This design was run with modified .lib files in place of the original ASAP7 PDK's. Gate delays, capacitances and power were changed (see the excerpt below), so these are not the results of the original ASAP7. The PDK's .lef, .gds and wire RC files are unchanged.

$ cat config.mk
export PLATFORM = asap7
export DESIGN_NAME = write_back_select
export DESIGN_NICKNAME = d
export VERILOG_FILES = /design/src/rtl/write_back_select.sv
export SDC_FILE = /design/constraint.sdc
export NUM_CORES = 1
export LEC_CHECK = 0
export BUFFER_PORTS_ARGS = -buffer_cell BUFx2_ASAP7_75t_R
export CORE_MARGIN = 1
export CORE_UTILIZATION = 40
export CORNER = TC
export DETAILED_ROUTE_END_ITERATION = 6
export MAX_ROUTING_LAYER = M5
export PLACE_DENSITY = 0.74
export SETUP_SLACK_MARGIN = 20.0
export SYNTH_ARGS = -nofsm -noshare
export SYNTH_HDL_FRONTEND = slang
export SYNTH_SLANG_ARGS = --single-unit
export TC_NLDM_LIB_FILES = /design/modified/asap7sc7p5t_AO_RVT_TT_nldm_211120.lib /design/modified/asap7sc7p5t_INVBUF_RVT_TT_nldm_220122.lib /design/modified/asap7sc7p5t_OA_RVT_TT_nldm_211120.lib /design/modified/asap7sc7p5t_SIMPLE_RVT_TT_nldm_211120.lib /design/modified/asap7sc7p5t_SEQ_RVT_TT_nldm_220123.lib
$ cat constraint.sdc
# times in ps, capacitances in fF
create_clock -name clk_i -period 280 [get_ports clk_i]
set_input_delay 56 -clock clk_i [delete_from_list [all_inputs] [get_ports clk_i]]
set_output_delay 56 -clock clk_i [all_outputs]
set_load 3 [all_outputs]
$ cat src/rtl/write_back_select.sv
package defines;
  localparam int DATA_WIDTH = 32;

  typedef enum logic [1:0] {
    WB_ALU  = 2'd0,
    WB_MEM  = 2'd1,
    WB_PC4  = 2'd2,
    WB_NONE = 2'd3
  } wb_sel_e;
endpackage

module write_back_select #(
  parameter int DATA_WIDTH = defines::DATA_WIDTH,
  parameter int CNT_WIDTH  = 32
) (
  input  logic                  clk_i,
  input  logic                  rst_i,
  input  defines::wb_sel_e      WBSel_i,
  input  logic [DATA_WIDTH-1:0] alu_result_i,
  input  logic [DATA_WIDTH-1:0] rd_data_i,
  input  logic [DATA_WIDTH-1:0] pc_plus4_i,
  input  logic                  wb_valid_i,
  output logic [DATA_WIDTH-1:0] writeback_data_o,
  output logic [DATA_WIDTH-1:0] wb_data_q_o,
  output defines::wb_sel_e      wb_sel_q_o,
  output logic                  wb_valid_q_o
`ifdef WB_SEL_PERF_CNT_EN
  ,
  output logic [CNT_WIDTH-1:0]  cnt_alu_o,
  output logic [CNT_WIDTH-1:0]  cnt_mem_o,
  output logic [CNT_WIDTH-1:0]  cnt_pc4_o,
  output logic [CNT_WIDTH-1:0]  cnt_none_o
`endif
);

  always_comb begin
    writeback_data_o = '0;
    case (WBSel_i)
      defines::WB_ALU: writeback_data_o = alu_result_i;
      defines::WB_MEM: writeback_data_o = rd_data_i;
      defines::WB_PC4: writeback_data_o = pc_plus4_i;
      default:         writeback_data_o = '0;
    endcase
  end

  always_ff @(posedge clk_i or posedge rst_i) begin
    if (rst_i) begin
      wb_data_q_o  <= '0;
      wb_sel_q_o   <= defines::WB_NONE;
      wb_valid_q_o <= 1'b0;
    end else begin
      wb_valid_q_o <= wb_valid_i;
      if (wb_valid_i) begin
        wb_data_q_o <= writeback_data_o;
        wb_sel_q_o  <= WBSel_i;
      end
    end
  end

`ifdef WB_SEL_PERF_CNT_EN
  logic [3:0]           cnt_hit;
  logic [CNT_WIDTH-1:0] cnt_reg [4];

  always_comb begin
    cnt_hit = '0;
    if (wb_valid_i) begin
      case (WBSel_i)
        defines::WB_ALU: cnt_hit[0] = 1'b1;
        defines::WB_MEM: cnt_hit[1] = 1'b1;
        defines::WB_PC4: cnt_hit[2] = 1'b1;
        default:         cnt_hit[3] = 1'b1;
      endcase
    end
  end

  for (genvar gi = 0; gi < 4; gi++) begin : g_cnt
    always_ff @(posedge clk_i or posedge rst_i) begin
      if (rst_i) begin
        cnt_reg[gi] <= '0;
      end else if (cnt_hit[gi] && (cnt_reg[gi] != '1)) begin
        cnt_reg[gi] <= cnt_reg[gi] + CNT_WIDTH'(1);
      end
    end
  end

  assign cnt_alu_o  = cnt_reg[0];
  assign cnt_mem_o  = cnt_reg[1];
  assign cnt_pc4_o  = cnt_reg[2];
  assign cnt_none_o = cnt_reg[3];
`endif

endmodule

$ cat asap7_excerpts/config.mk
# From asap7/config.mk (excerpt)
# The design's config.mk overrides what is set with ?=.
export DONT_USE_CELLS          = *x1p*_ASAP7* *xp*_ASAP7*
export DONT_USE_CELLS          += SDF* ICG*
export MIN_ROUTING_LAYER       ?= M2
export MIN_CLK_ROUTING_LAYER   ?= M4
export MAX_ROUTING_LAYER       ?= M7
$ cat asap7_excerpts/tech.lef
# From asap7/lef/asap7_tech_1x_201209.lef (excerpt)
LAYER M2
  TYPE ROUTING ;
  DIRECTION HORIZONTAL ;
  WIDTH 0.018 ;
  PITCH 0.045 0.036 ;
END M2
LAYER M3
  TYPE ROUTING ;
  DIRECTION VERTICAL ;
  PITCH 0.036 ;
  WIDTH 0.018 ;
END M3
LAYER M4
  TYPE ROUTING ;
  DIRECTION HORIZONTAL ;
  PITCH 0.048 ;
  WIDTH 0.024 ;
END M4
LAYER M5
  TYPE ROUTING ;
  DIRECTION VERTICAL ;
  PITCH 0.048 ;
  WIDTH 0.024 ;
END M5
LAYER M6
  TYPE ROUTING ;
  DIRECTION HORIZONTAL ;
  PITCH 0.064 ;
  WIDTH 0.032 ;
END M6
LAYER M7
  TYPE ROUTING ;
  DIRECTION VERTICAL ;
  PITCH 0.064 ;
  WIDTH 0.032 ;
  TYPE ROUTING ;
  DIRECTION VERTICAL ;
END M7
# From asap7/lef/asap7sc7p5t_28_R_1x_220121a.lef (excerpt)
SITE asap7sc7p5t
  CLASS CORE ;
  SIZE 0.054 BY 0.270 ;
END asap7sc7p5t
$ cat asap7_excerpts/setRC.tcl
# From asap7/setRC.tcl (excerpt)
# Resistance in kohm and capacitance in fF, per um of wire. Final timing uses extracted values instead.
set_layer_rc -layer M2 -resistance 4.62311E-02 -capacitance 1.84542E-01
set_layer_rc -layer M3 -resistance 3.63251E-02 -capacitance 1.53955E-01
set_layer_rc -layer M4 -resistance 2.03083E-02 -capacitance 1.89434E-01
set_layer_rc -layer M5 -resistance 1.93005E-02 -capacitance 1.71593E-01
set_layer_rc -layer M6 -resistance 1.18619E-02 -capacitance 1.76146E-01
set_layer_rc -layer M7 -resistance 1.25311E-02 -capacitance 1.47030E-01
set_wire_rc -signal -resistance 3.23151E-02 -capacitance 1.73323E-01
set_wire_rc -clock -resistance 5.13971E-02 -capacitance 1.44549E-01
$ cat asap7_excerpts/modified/cells.lib
/* modified .lib (not the original values) */
/* Excerpt of the modified library that the flow read. Cells: for some kinds of gate, the type with
   the most instances after synthesis. It also covers part of the worst setup path after layout.
   Some of that path's arcs have their delay table, with only the index points near the path's slews
   and loads. Of an arc's conditions, only those that set its delay on the path are kept. The other
   tables are samples, cut to their first index points. Units and nominal conditions, the same in
   each file, are given once. Everything else is left out. */
/* /design/modified/asap7sc7p5t_AO_RVT_TT_nldm_211120.lib (modified) */
library (asap7sc7p5t_AO_RVT_TT_nldm_211120) {
  delay_model : table_lookup;
  capacitive_load_unit (1,ff);
  leakage_power_unit : "1pW";
  time_unit : "1ps";
  voltage_unit : "1V";
  nom_voltage : 0.7;
  lu_table_template (delay_template_7x7_x1) {
    variable_1 : input_net_transition;
    variable_2 : total_output_net_capacitance;
  }
  power_lut_template (power_template_7x7_x1) {
    variable_1 : input_transition_time;
    variable_2 : total_output_net_capacitance;
  }
  cell (AO21x1_ASAP7_75t_R) {
    area : 0.08748;
    leakage_power () {
      value : 54.5999;
    }
    pin (Y) {
      direction : output;
      function : "(A1 * A2) + (B)";
      internal_power () {
        related_pin : "B";
        when : "(!A1 * !A2)";
        rise_power (power_template_7x7_x1) {
          index_1 ("5, 10");
          index_2 ("0.72, 1.44, 2.88");
          values ( \
            "0.0889434, 0.0925109, 0.0954316", \
            "0.0852826, 0.0886486, 0.0916766" \
          );
        }
      }
    }
    pin (A1) {
      direction : input;
      capacitance : 0.767314;
    }
    pin (A2) {
      direction : input;
      capacitance : 0.786628;
    }
    pin (B) {
      direction : input;
      capacitance : 0.787617;
    }
  }
  cell (AO22x1_ASAP7_75t_R) {
    area : 0.13122;
    pin (Y) {
      direction : output;
      function : "(A1 * A2) + (B1 * B2)";
      timing () {
        related_pin : "A2";
        timing_sense : positive_unate;
        timing_type : combinational;
        when : "(A1 * !B1 * B2)";
        cell_fall (delay_template_7x7_x1) {
          index_1 ("5, 10, 20, 40");
          index_2 ("0.72, 1.44");
          values ( \
            "29.0661, 32.9463", \
            "30.6019, 34.4918", \
            "33.583, 37.4667", \
            "39.0815, 42.9997" \
          );
        }
      }
    }
    pin (A1) {
      direction : input;
      capacitance : 0.515135;
    }
    pin (A2) {
      direction : input;
      capacitance : 0.563835;
    }
    pin (B1) {
      direction : input;
      capacitance : 0.547766;
    }
    pin (B2) {
      direction : input;
      capacitance : 0.58435;
    }
  }
}
/* /design/modified/asap7sc7p5t_INVBUF_RVT_TT_nldm_220122.lib (modified) */
library (asap7sc7p5t_INVBUF_RVT_TT_nldm_211120) {
  lu_table_template (delay_template_7x7_x1) {
    variable_1 : input_net_transition;
    variable_2 : total_output_net_capacitance;
  }
  cell (BUFx12f_ASAP7_75t_R) {
    area : 0.26244;
    pin (Y) {
      direction : output;
      function : "A";
      timing () {
        related_pin : "A";
        timing_sense : positive_unate;
        timing_type : combinational;
        cell_rise (delay_template_7x7_x1) {
          index_1 ("5, 10");
          index_2 ("11.52, 23.04");
          values ( \
            "21.508, 26.949", \
            "23.6519, 29.0987" \
          );
        }
      }
    }
    pin (A) {
      direction : input;
      capacitance : 3.44403;
    }
  }
  cell (BUFx2_ASAP7_75t_R) {
    area : 0.0729;
    leakage_power () {
      value : 85.9484;
    }
    pin (Y) {
      direction : output;
      function : "A";
    }
    pin (A) {
      direction : input;
      capacitance : 0.78539;
    }
  }
  cell (BUFx3_ASAP7_75t_R) {
    area : 0.08748;
    pin (Y) {
      direction : output;
      function : "A";
      timing () {
        related_pin : "A";
        timing_sense : positive_unate;
        timing_type : combinational;
        cell_fall (delay_template_7x7_x1) {
          index_1 ("5, 10, 20");
          index_2 ("2.88, 5.76, 11.52");
          values ( \
            "22.8287, 27.3767, 35.4232", \
            "24.8853, 29.4316, 37.5054", \
            "29.326, 33.8471, 41.7161" \
          );
        }
      }
    }
    pin (A) {
      direction : input;
      capacitance : 0.925497;
    }
  }
  cell (BUFx6f_ASAP7_75t_R) {
    area : 0.1458;
    pin (Y) {
      direction : output;
      function : "A";
      timing () {
        related_pin : "A";
        timing_sense : positive_unate;
        timing_type : combinational;
        cell_fall (delay_template_7x7_x1) {
          index_1 ("10, 20, 40, 80");
          index_2 ("5.76, 11.52");
          values ( \
            "24.1228, 28.6814", \
            "28.4095, 32.9685", \
            "35.8188, 40.5362", \
            "46.1171, 51.0314" \
          );
        }
      }
    }
    pin (A) {
      direction : input;
      capacitance : 1.76822;
    }
  }
  cell (INVx11_ASAP7_75t_R) {
    area : 0.18954;
    pin (Y) {
      direction : output;
      function : "!A";
      timing () {
        related_pin : "A";
        timing_sense : negative_unate;
        timing_type : combinational;
        cell_fall (delay_template_7x7_x1) {
          index_1 ("10, 20, 40, 80");
          index_2 ("11.52, 23.04, 46.08");
          values ( \
            "11.7064, 16.3554, 25.29", \
            "15.2131, 20.6127, 29.767", \
            "19.8476, 27.3478, 38.5723", \
            "25.9939, 36.1601, 51.3302" \
          );
        }
      }
    }
    pin (A) {
      direction : input;
      capacitance : 7.53607;
    }
  }
  cell (INVx1_ASAP7_75t_R) {
    area : 0.04374;
    leakage_power () {
      value : 20.4635;
    }
    pin (Y) {
      direction : output;
      function : "!A";
    }
    pin (A) {
      direction : input;
      capacitance : 0.737714;
    }
  }
}
/* /design/modified/asap7sc7p5t_OA_RVT_TT_nldm_211120.lib (modified) */
library (asap7sc7p5t_OA_RVT_TT_nldm_211120) {
  lu_table_template (delay_template_7x7_x1) {
    variable_1 : input_net_transition;
    variable_2 : total_output_net_capacitance;
  }
  cell (OA21x2_ASAP7_75t_R) {
    area : 0.10206;
    leakage_power () {
      value : 78.2417;
    }
    pin (Y) {
      direction : output;
      function : "(A1 * B) + (A2 * B)";
      timing () {
        related_pin : "A1";
        timing_sense : positive_unate;
        timing_type : combinational;
        cell_rise (delay_template_7x7_x1) {
          index_1 ("5, 10, 20");
          index_2 ("1.44, 2.88");
          values ( \
            "22.7177, 26.6897", \
            "24.3557, 28.3251", \
            "27.921, 31.8301" \
          );
        }
      }
    }
    pin (A1) {
      direction : input;
      capacitance : 0.660074;
    }
    pin (A2) {
      direction : input;
      capacitance : 0.69602;
    }
    pin (B) {
      direction : input;
      capacitance : 0.681458;
    }
  }
}
/* /design/modified/asap7sc7p5t_SIMPLE_RVT_TT_nldm_211120.lib (modified) */
library (asap7sc7p5t_SIMPLE_RVT_TT_nldm_211120) {
  lu_table_template (delay_template_7x7_x1) {
    variable_1 : input_net_transition;
    variable_2 : total_output_net_capacitance;
  }
  power_lut_template (power_template_7x7_x1) {
    variable_1 : input_transition_time;
    variable_2 : total_output_net_capacitance;
  }
  cell (AND2x2_ASAP7_75t_R) {
    area : 0.08748;
    leakage_power () {
      value : 128.816;
    }
    pin (Y) {
      direction : output;
      function : "(A * B)";
      internal_power () {
        related_pin : "B";
        rise_power (power_template_7x7_x1) {
          index_1 ("5, 10");
          index_2 ("1.44, 2.88, 5.76");
          values ( \
            "0.155836, 0.162891, 0.170115", \
            "0.152826, 0.159804, 0.167194" \
          );
        }
      }
    }
    pin (A) {
      direction : input;
      capacitance : 0.565491;
    }
    pin (B) {
      direction : input;
      capacitance : 0.615797;
    }
  }
  cell (AND2x4_ASAP7_75t_R) {
    area : 0.1458;
    pin (Y) {
      direction : output;
      function : "(A * B)";
      timing () {
        related_pin : "A";
        timing_sense : positive_unate;
        timing_type : combinational;
        cell_fall (delay_template_7x7_x1) {
          index_1 ("10, 20, 40, 80");
          index_2 ("2.88, 5.76, 11.52");
          values ( \
            "21.6697, 24.8504, 30.2912", \
            "25.4919, 28.6905, 34.103", \
            "32.389, 35.5853, 41.096", \
            "42.1897, 45.7265, 51.4418" \
          );
        }
      }
    }
    pin (A) {
      direction : input;
      capacitance : 1.1967;
    }
    pin (B) {
      direction : input;
      capacitance : 1.15411;
    }
  }
  cell (NAND2x1_ASAP7_75t_R) {
    area : 0.08748;
    leakage_power () {
      value : 56.566;
    }
    pin (Y) {
      direction : output;
      function : "(!A) + (!B)";
      timing () {
        related_pin : "A";
        timing_sense : negative_unate;
        timing_type : combinational;
        cell_rise (delay_template_7x7_x1) {
          index_1 ("5, 10");
          index_2 ("0.72, 1.44");
          values ( \
            "7.1602, 9.2055", \
            "8.34382, 10.4563" \
          );
        }
      }
    }
    pin (A) {
      direction : input;
      capacitance : 1.40606;
    }
    pin (B) {
      direction : input;
      capacitance : 1.40627;
    }
  }
  cell (TIEHIx1_ASAP7_75t_R) {
    area : 0.04374;
    leakage_power () {
      value : 0.613783;
    }
    pin (H) {
      direction : output;
      function : "1";
    }
  }
}
/* /design/modified/asap7sc7p5t_SEQ_RVT_TT_nldm_220123.lib (modified) */
library (asap7sc7p5t_SEQ_RVT_TT_nldm_220123) {
  lu_table_template (delay_template_7x7) {
    variable_1 : input_net_transition;
    variable_2 : total_output_net_capacitance;
  }
  power_lut_template (passive_power_template_7x1) {
    variable_1 : input_transition_time;
  }
  cell (DFFASRHQNx1_ASAP7_75t_R) {
    area : 0.37908;
    leakage_power () {
      value : 121.193;
    }
    pin (QN) {
      direction : output;
      function : "IQN";
      timing () {
        related_pin : "CLK";
        timing_sense : non_unate;
        timing_type : rising_edge;
        cell_rise (delay_template_7x7) {
          index_1 ("5, 10");
          index_2 ("0.72, 1.44");
          values ( \
            "43.5931, 48.0017", \
            "45.0591, 49.4663" \
          );
        }
      }
    }
    pin (CLK) {
      direction : input;
      capacitance : 0.439754;
      internal_power () {
        when : "(!D * !RESETN * !SETN * !QN)";
        rise_power (passive_power_template_7x1) {
          index_1 ("5, 10");
          values ( \
            "0.18157, 0.179593" \
          );
        }
      }
    }
    pin (D) {
      direction : input;
      capacitance : 0.533595;
    }
    pin (RESETN) {
      direction : input;
      capacitance : 0.7028;
    }
    pin (SETN) {
      direction : input;
      capacitance : 1.02548;
    }
    ff (IQN,IQNN) {
      clear : "!SETN";
      clocked_on : "CLK";
      next_state : "!D";
      preset : "!RESETN";
    }
  }
}
The following results are with the modified .lib, not the original.
Word-level counts from Yosys, hierarchy flattened. Cells that the tools add are included.

Flip-flop bits (word level): 35.

Multiplexer cells: 1. Eq/ne operators: 2. Reductions and logical operators: 1.

Operators by type and width (number): $pmux 32 s3 (1); $eq 2x1->1 const B (1); $eq 2x2->1 const B (1); $logic_not 2->1 (1).

Longest topological paths before layout.
Depth after elaboration: 2. Gate-level depth with buffers: 5. Gate-level depth less buffers: 3.

Worst setup path after synthesis. Ideal clock, no wire load.

Kind: input-to-output. Start point: input WBSel_i[0]. End point: output writeback_data_o[10]. Data required time: 224.0 ps. Stages on the path: 5. Slack: 34.3 ps. Data arrival time: 189.7 ps. Cell sequence: INVx4 -> BUFx12f -> BUFx12f -> AO21x1 -> AO22x2.

Cells in the longest elaborated chain, start to end: 2.

RTL lines: start, declared (RTL line 18) `input defines::wb_sel_e WBSel_i,`; $eq 2x2->1 (tied with other cells) (RTL line 38) `case (WBSel_i)`; $pmux 32 s3 (*) (RTL line 38); end, declared (RTL line 23) `output logic [DATA_WIDTH-1:0] writeback_data_o,`.

Every way passes the cells marked *; elsewhere a longest branch is shown, timed or not.

Worst setup path after layout.
Start point: input WBSel_i[0]. End point: output writeback_data_o[26].

Same word-level chain as after synthesis.

Cells and area after synthesis, for the excerpt's cell types.
Instances and area: AO21x1 (number 42, area of all instances 3.674 µm²); INVx1 (number 37, area of all instances 1.618 µm²); DFFASRHQNx1 (number 35, area of all instances 13.268 µm²); AND2x2 (number 35, area of all instances 3.062 µm²); BUFx2 (number 18, area of all instances 1.312 µm²); BUFx12f (number 6, area of all instances 1.575 µm²); AO22x1 (number 5, area of all instances 0.656 µm²); OA21x2 (number 1, area of all instances 0.102 µm²); BUFx3 (number 1, area of all instances 0.087 µm²); NAND2x1 (number 1, area of all instances 0.087 µm²); TIEHIx1 (number 1, area of all instances 0.044 µm²); other types (6) (number 84, area of all instances 10.177 µm²); total (number 266, area of all instances 35.663 µm²).

Slew, load and delay along the final worst setup path. With extracted wires. A load is pins plus wire; the timer also models wire resistance, so a delay can differ from the table's value at that load.

Kind: input-to-output. Arrival at the input port: 56.0 ps.

Arc by arc: BUFx12f (pins A to Y, edge in and out rise to rise, wire delay to the input 0.3 ps, slew at the input 0.9 ps, fanout 5, load capacitance 16.37 fF, arc delay 20.9 ps, arrival at the output 77.2 ps); INVx11 (pins A to Y, edge in and out rise to fall, wire delay to the input 2.3 ps, slew at the input 24.1 ps, fanout 7, load capacitance 19.08 fF, arc delay 19.2 ps, arrival at the output 98.7 ps); AND2x4 (pins A to Y, edge in and out fall to fall, wire delay to the input 0.8 ps, slew at the input 25.8 ps, fanout 4, load capacitance 11.44 fF, arc delay 35.6 ps, arrival at the output 135.1 ps); BUFx6f (pins A to Y, edge in and out fall to fall, wire delay to the input 0.7 ps, slew at the input 26.0 ps, fanout 8, load capacitance 8.17 fF, arc delay 32.0 ps, arrival at the output 167.8 ps); AO22x1 (pins A2 to Y, edge in and out fall to fall, wire delay to the input 1.6 ps, slew at the input 19.1 ps, fanout 1, load capacitance 0.96 fF, arc delay 34.6 ps, arrival at the output 204.0 ps); BUFx3 (pins A to Y, edge in and out fall to fall, wire delay to the input 0.0 ps, slew at the input 15.2 ps, fanout 1, load capacitance 3.43 fF, arc delay 27.8 ps, arrival at the output 231.8 ps).

Data arrival time: 232.4 ps. Data required time: 224.0 ps. Slack: -8.4 ps.

The following results are with the modified .lib, not the original.
==> out/metrics.cfg <==
[outcome]
outcome = finished, violations left
failed_checks = negative setup slack

[synthesis]
ys_types = 17
ys_ff_latch = 35
synthCells = 266
avgSynthCellArea_um2 = 0.1341
syn_area_um2 = 35.66
yosysSeqAreaShare = 0.3720
yosys_warnings = 1

[critical_path]
cp-startpoint = WBSel_i[0]
max_stage_delay_ps = 36
critPathSlowestCell = AND2x4
path_class = in -> out
timing.rr.start = wb_data_q_o[13]
critPathTopFamily = buffers and inverters
worstPathRequired_ps = 224
crit_buf_inv = 4
cp_max_fo = 8
path_cells = BUFx12f, INVx11, AND2x4, BUFx6f, AO22x1, BUFx3
worstSetupStartpointType = input pin
endpoint_kind = output port
arrival_ps = 232

[layout]
diodes = 0
fillers = 481
drive_gt1_frac = 0.6184
instances_no_fill = 545
fin_util = 0.6268
final_net_count = 577
seqCellArea_um2 = 13.27
multiInputGateArea_um2 = 17.73
area_growth_pct = 51.59

[placed_design]
placed_cells = 524
dp_hpwl_um = 813.3
io_buffers = 167
routabilityCongestion = 0.6188

[timing]
period_needed_ps = 288.4
finalCritPeriodShare = 1.030
skew_ps = 0
rsz0062_at_grt = true
worst_slack_ps = -8.444
relSlewSlack = 0.4945
max_freq_mhz = 3467
tightest_slew_ps = 161.8
slew_violations = 0
hold_violations = 0
setup_violations = 32

[floorplanning]
die_x_um = 11.44
io_pins = 168
dieArea_um2 = 130.9
num_rows = 34
core_um2 = 86.26
die_h_um = 11.44
start_util = 0.4135

[detailed_routing]
avgRoutedWirePerCell_um = 2.072
drt_wl_total_um = 1129
via_count = 3676
avgViaCountPerCell = 6.745
wl_m2_um = 401
drc = 0
drt_pass1_iterations = 4
postRouteAntennaNets = 0
wl_m3_um = 501
initialDrtViolationCount = 59
wl_m4_um = 147

[grt]
grt_overflow = 0
grt_pass1_wl_um = 1772
grt_util_all_layers = 0.1351
grt_pass1_vias = 3612
grt_max_degree = 34

[clock_network]
clock-sinks = 35
cts_tree = built
clk_pin_slew_ps = 40
cts-buffers-inserted = 5
cts_buffer_depth = 2
clock_latency_ps = 66
htreeDepth = 2
clockRootBuffer = BUFx2

[job]
cap_violations = 0

[power]
power.density_nw_per_um2 = 7060
ir_worst_vdd_v = 0.002183
p_leak_nw = 23.96

[worst_hold_path]
hold_path_class = in -> async

## area by class of cell
cell class	count	share of cell area
clock buffer	8	0.01429
inverter	39	0.03506
tie	35	0.02832
sequential	35	0.2454
multi-input combinational	166	0.3279
tap	68	0.03668
timing repair buffer	194	0.3123
## where the power goes
group          internal, W   total, W  switching, W  leakage (nW)
logic            0.0000893   0.000202      0.000113          21.0
registers        0.0000879  0.0000936    0.00000561          2.44
clock network    0.0000362  0.0000860     0.0000497         0.559
total             0.000214   0.000382      0.000168          24.0
## per-stage QoR
stage / total power (W) / hold WS (ps) / setup TNS, ps / worst slack (ps) / area, um^2
2_1_floorplan: 0.0002203 / 47.18 / 0 / 34.29 / 37.15
3_3_place_gp: 0.0002805 / 54.52 / -1110 / -36.47 / 50.17
3_5_place_dp: 0.0002822 / 55.26 / -1178 / -39.32 / 50.17
4_1_cts: 0.0003842 / 20.32 / -88.45 / -4.981 / 54.06
5_1_grt: 0.0003965 / 18.15 / -294.2 / -12.17 / 54.06
6_report: 0.0003817 / 21.55 / -178.6 / -8.444 / 54.06
## cell usage after synthesis (all sizes together)
| cell | n | area share |
|---|---|---|
| AND2 | 35 | 0.086 |
| AO21 | 64 | 0.17 |
| AO22 | 32 | 0.13 |
| AO32 | 32 | 0.10 |
| AOI21 | 1 | 0.0033 |
| BUF | 25 | 0.083 |
| DFFASRHQN | 35 | 0.37 |
| INV | 39 | 0.049 |
| NAND2 | 1 | 0.0025 |
| OA21 | 1 | 0.0029 |
| TIEHI | 1 | 0.0012 |
## layer usage
| metal | share of wire | track usage |
|---|---|---|
| M3 | 0.44 | 0.2015 |
| M4 | 0.13 | 0.03968 |
| M6 | 0 | - |
| M2 | 0.36 | 0.2239 |
| M5 | 0.069 | 0.04415 |
| M7 | 0 | - |
## cells in the final DEF, fill, tap and decap left out, drive strengths merged
master / n
AND2: 35
AO21: 64
AO22: 32
AO32: 32
AOI21: 1
BUF: 202
DFFASRHQN: 35
INV: 39
NAND2: 1
OA21: 1
TIEHI: 35
## registers in the layout, summed over array words and instances, names as in the netlist
signal and count:
wb_data_q_o 32, wb_valid_q_o 1, wb_sel_q_o 2
## cells by family after synthesis
kind of cell	share of synthesized area
other	0.001226
AND/OR/NAND/NOR	0.08831
buffers and inverters	0.1329
AO/OA/AOI/OAI	0.4056
flip-flops	0.3720
## repair_timing
action	4_1_cts	5_1_grt
cloned	7	0
setup endpoints to repair	32	32
hold endpoints to repair	1	0
hold buffers	1	0
pin swaps	18	0
setup buffers	5	0
gates resized for setup	63	0
## final timing paths
check / endpoint / slack (ps) / cells past startpoint
worst max-delay path: writeback_data_o[26] / -8 / 6
max in group asynchronous: wb_data_q_o[12] / 172 / 3
worst min-delay path: wb_data_q_o[4] / 22 / 2
worst min register to register: wb_sel_q_o[1] / 53 / 1
worst max register to register: wb_data_q_o[13] / 135 / 3
min in group clk_i: wb_valid_q_o / 23 / 2
Power figures use the tool's default switching activity.
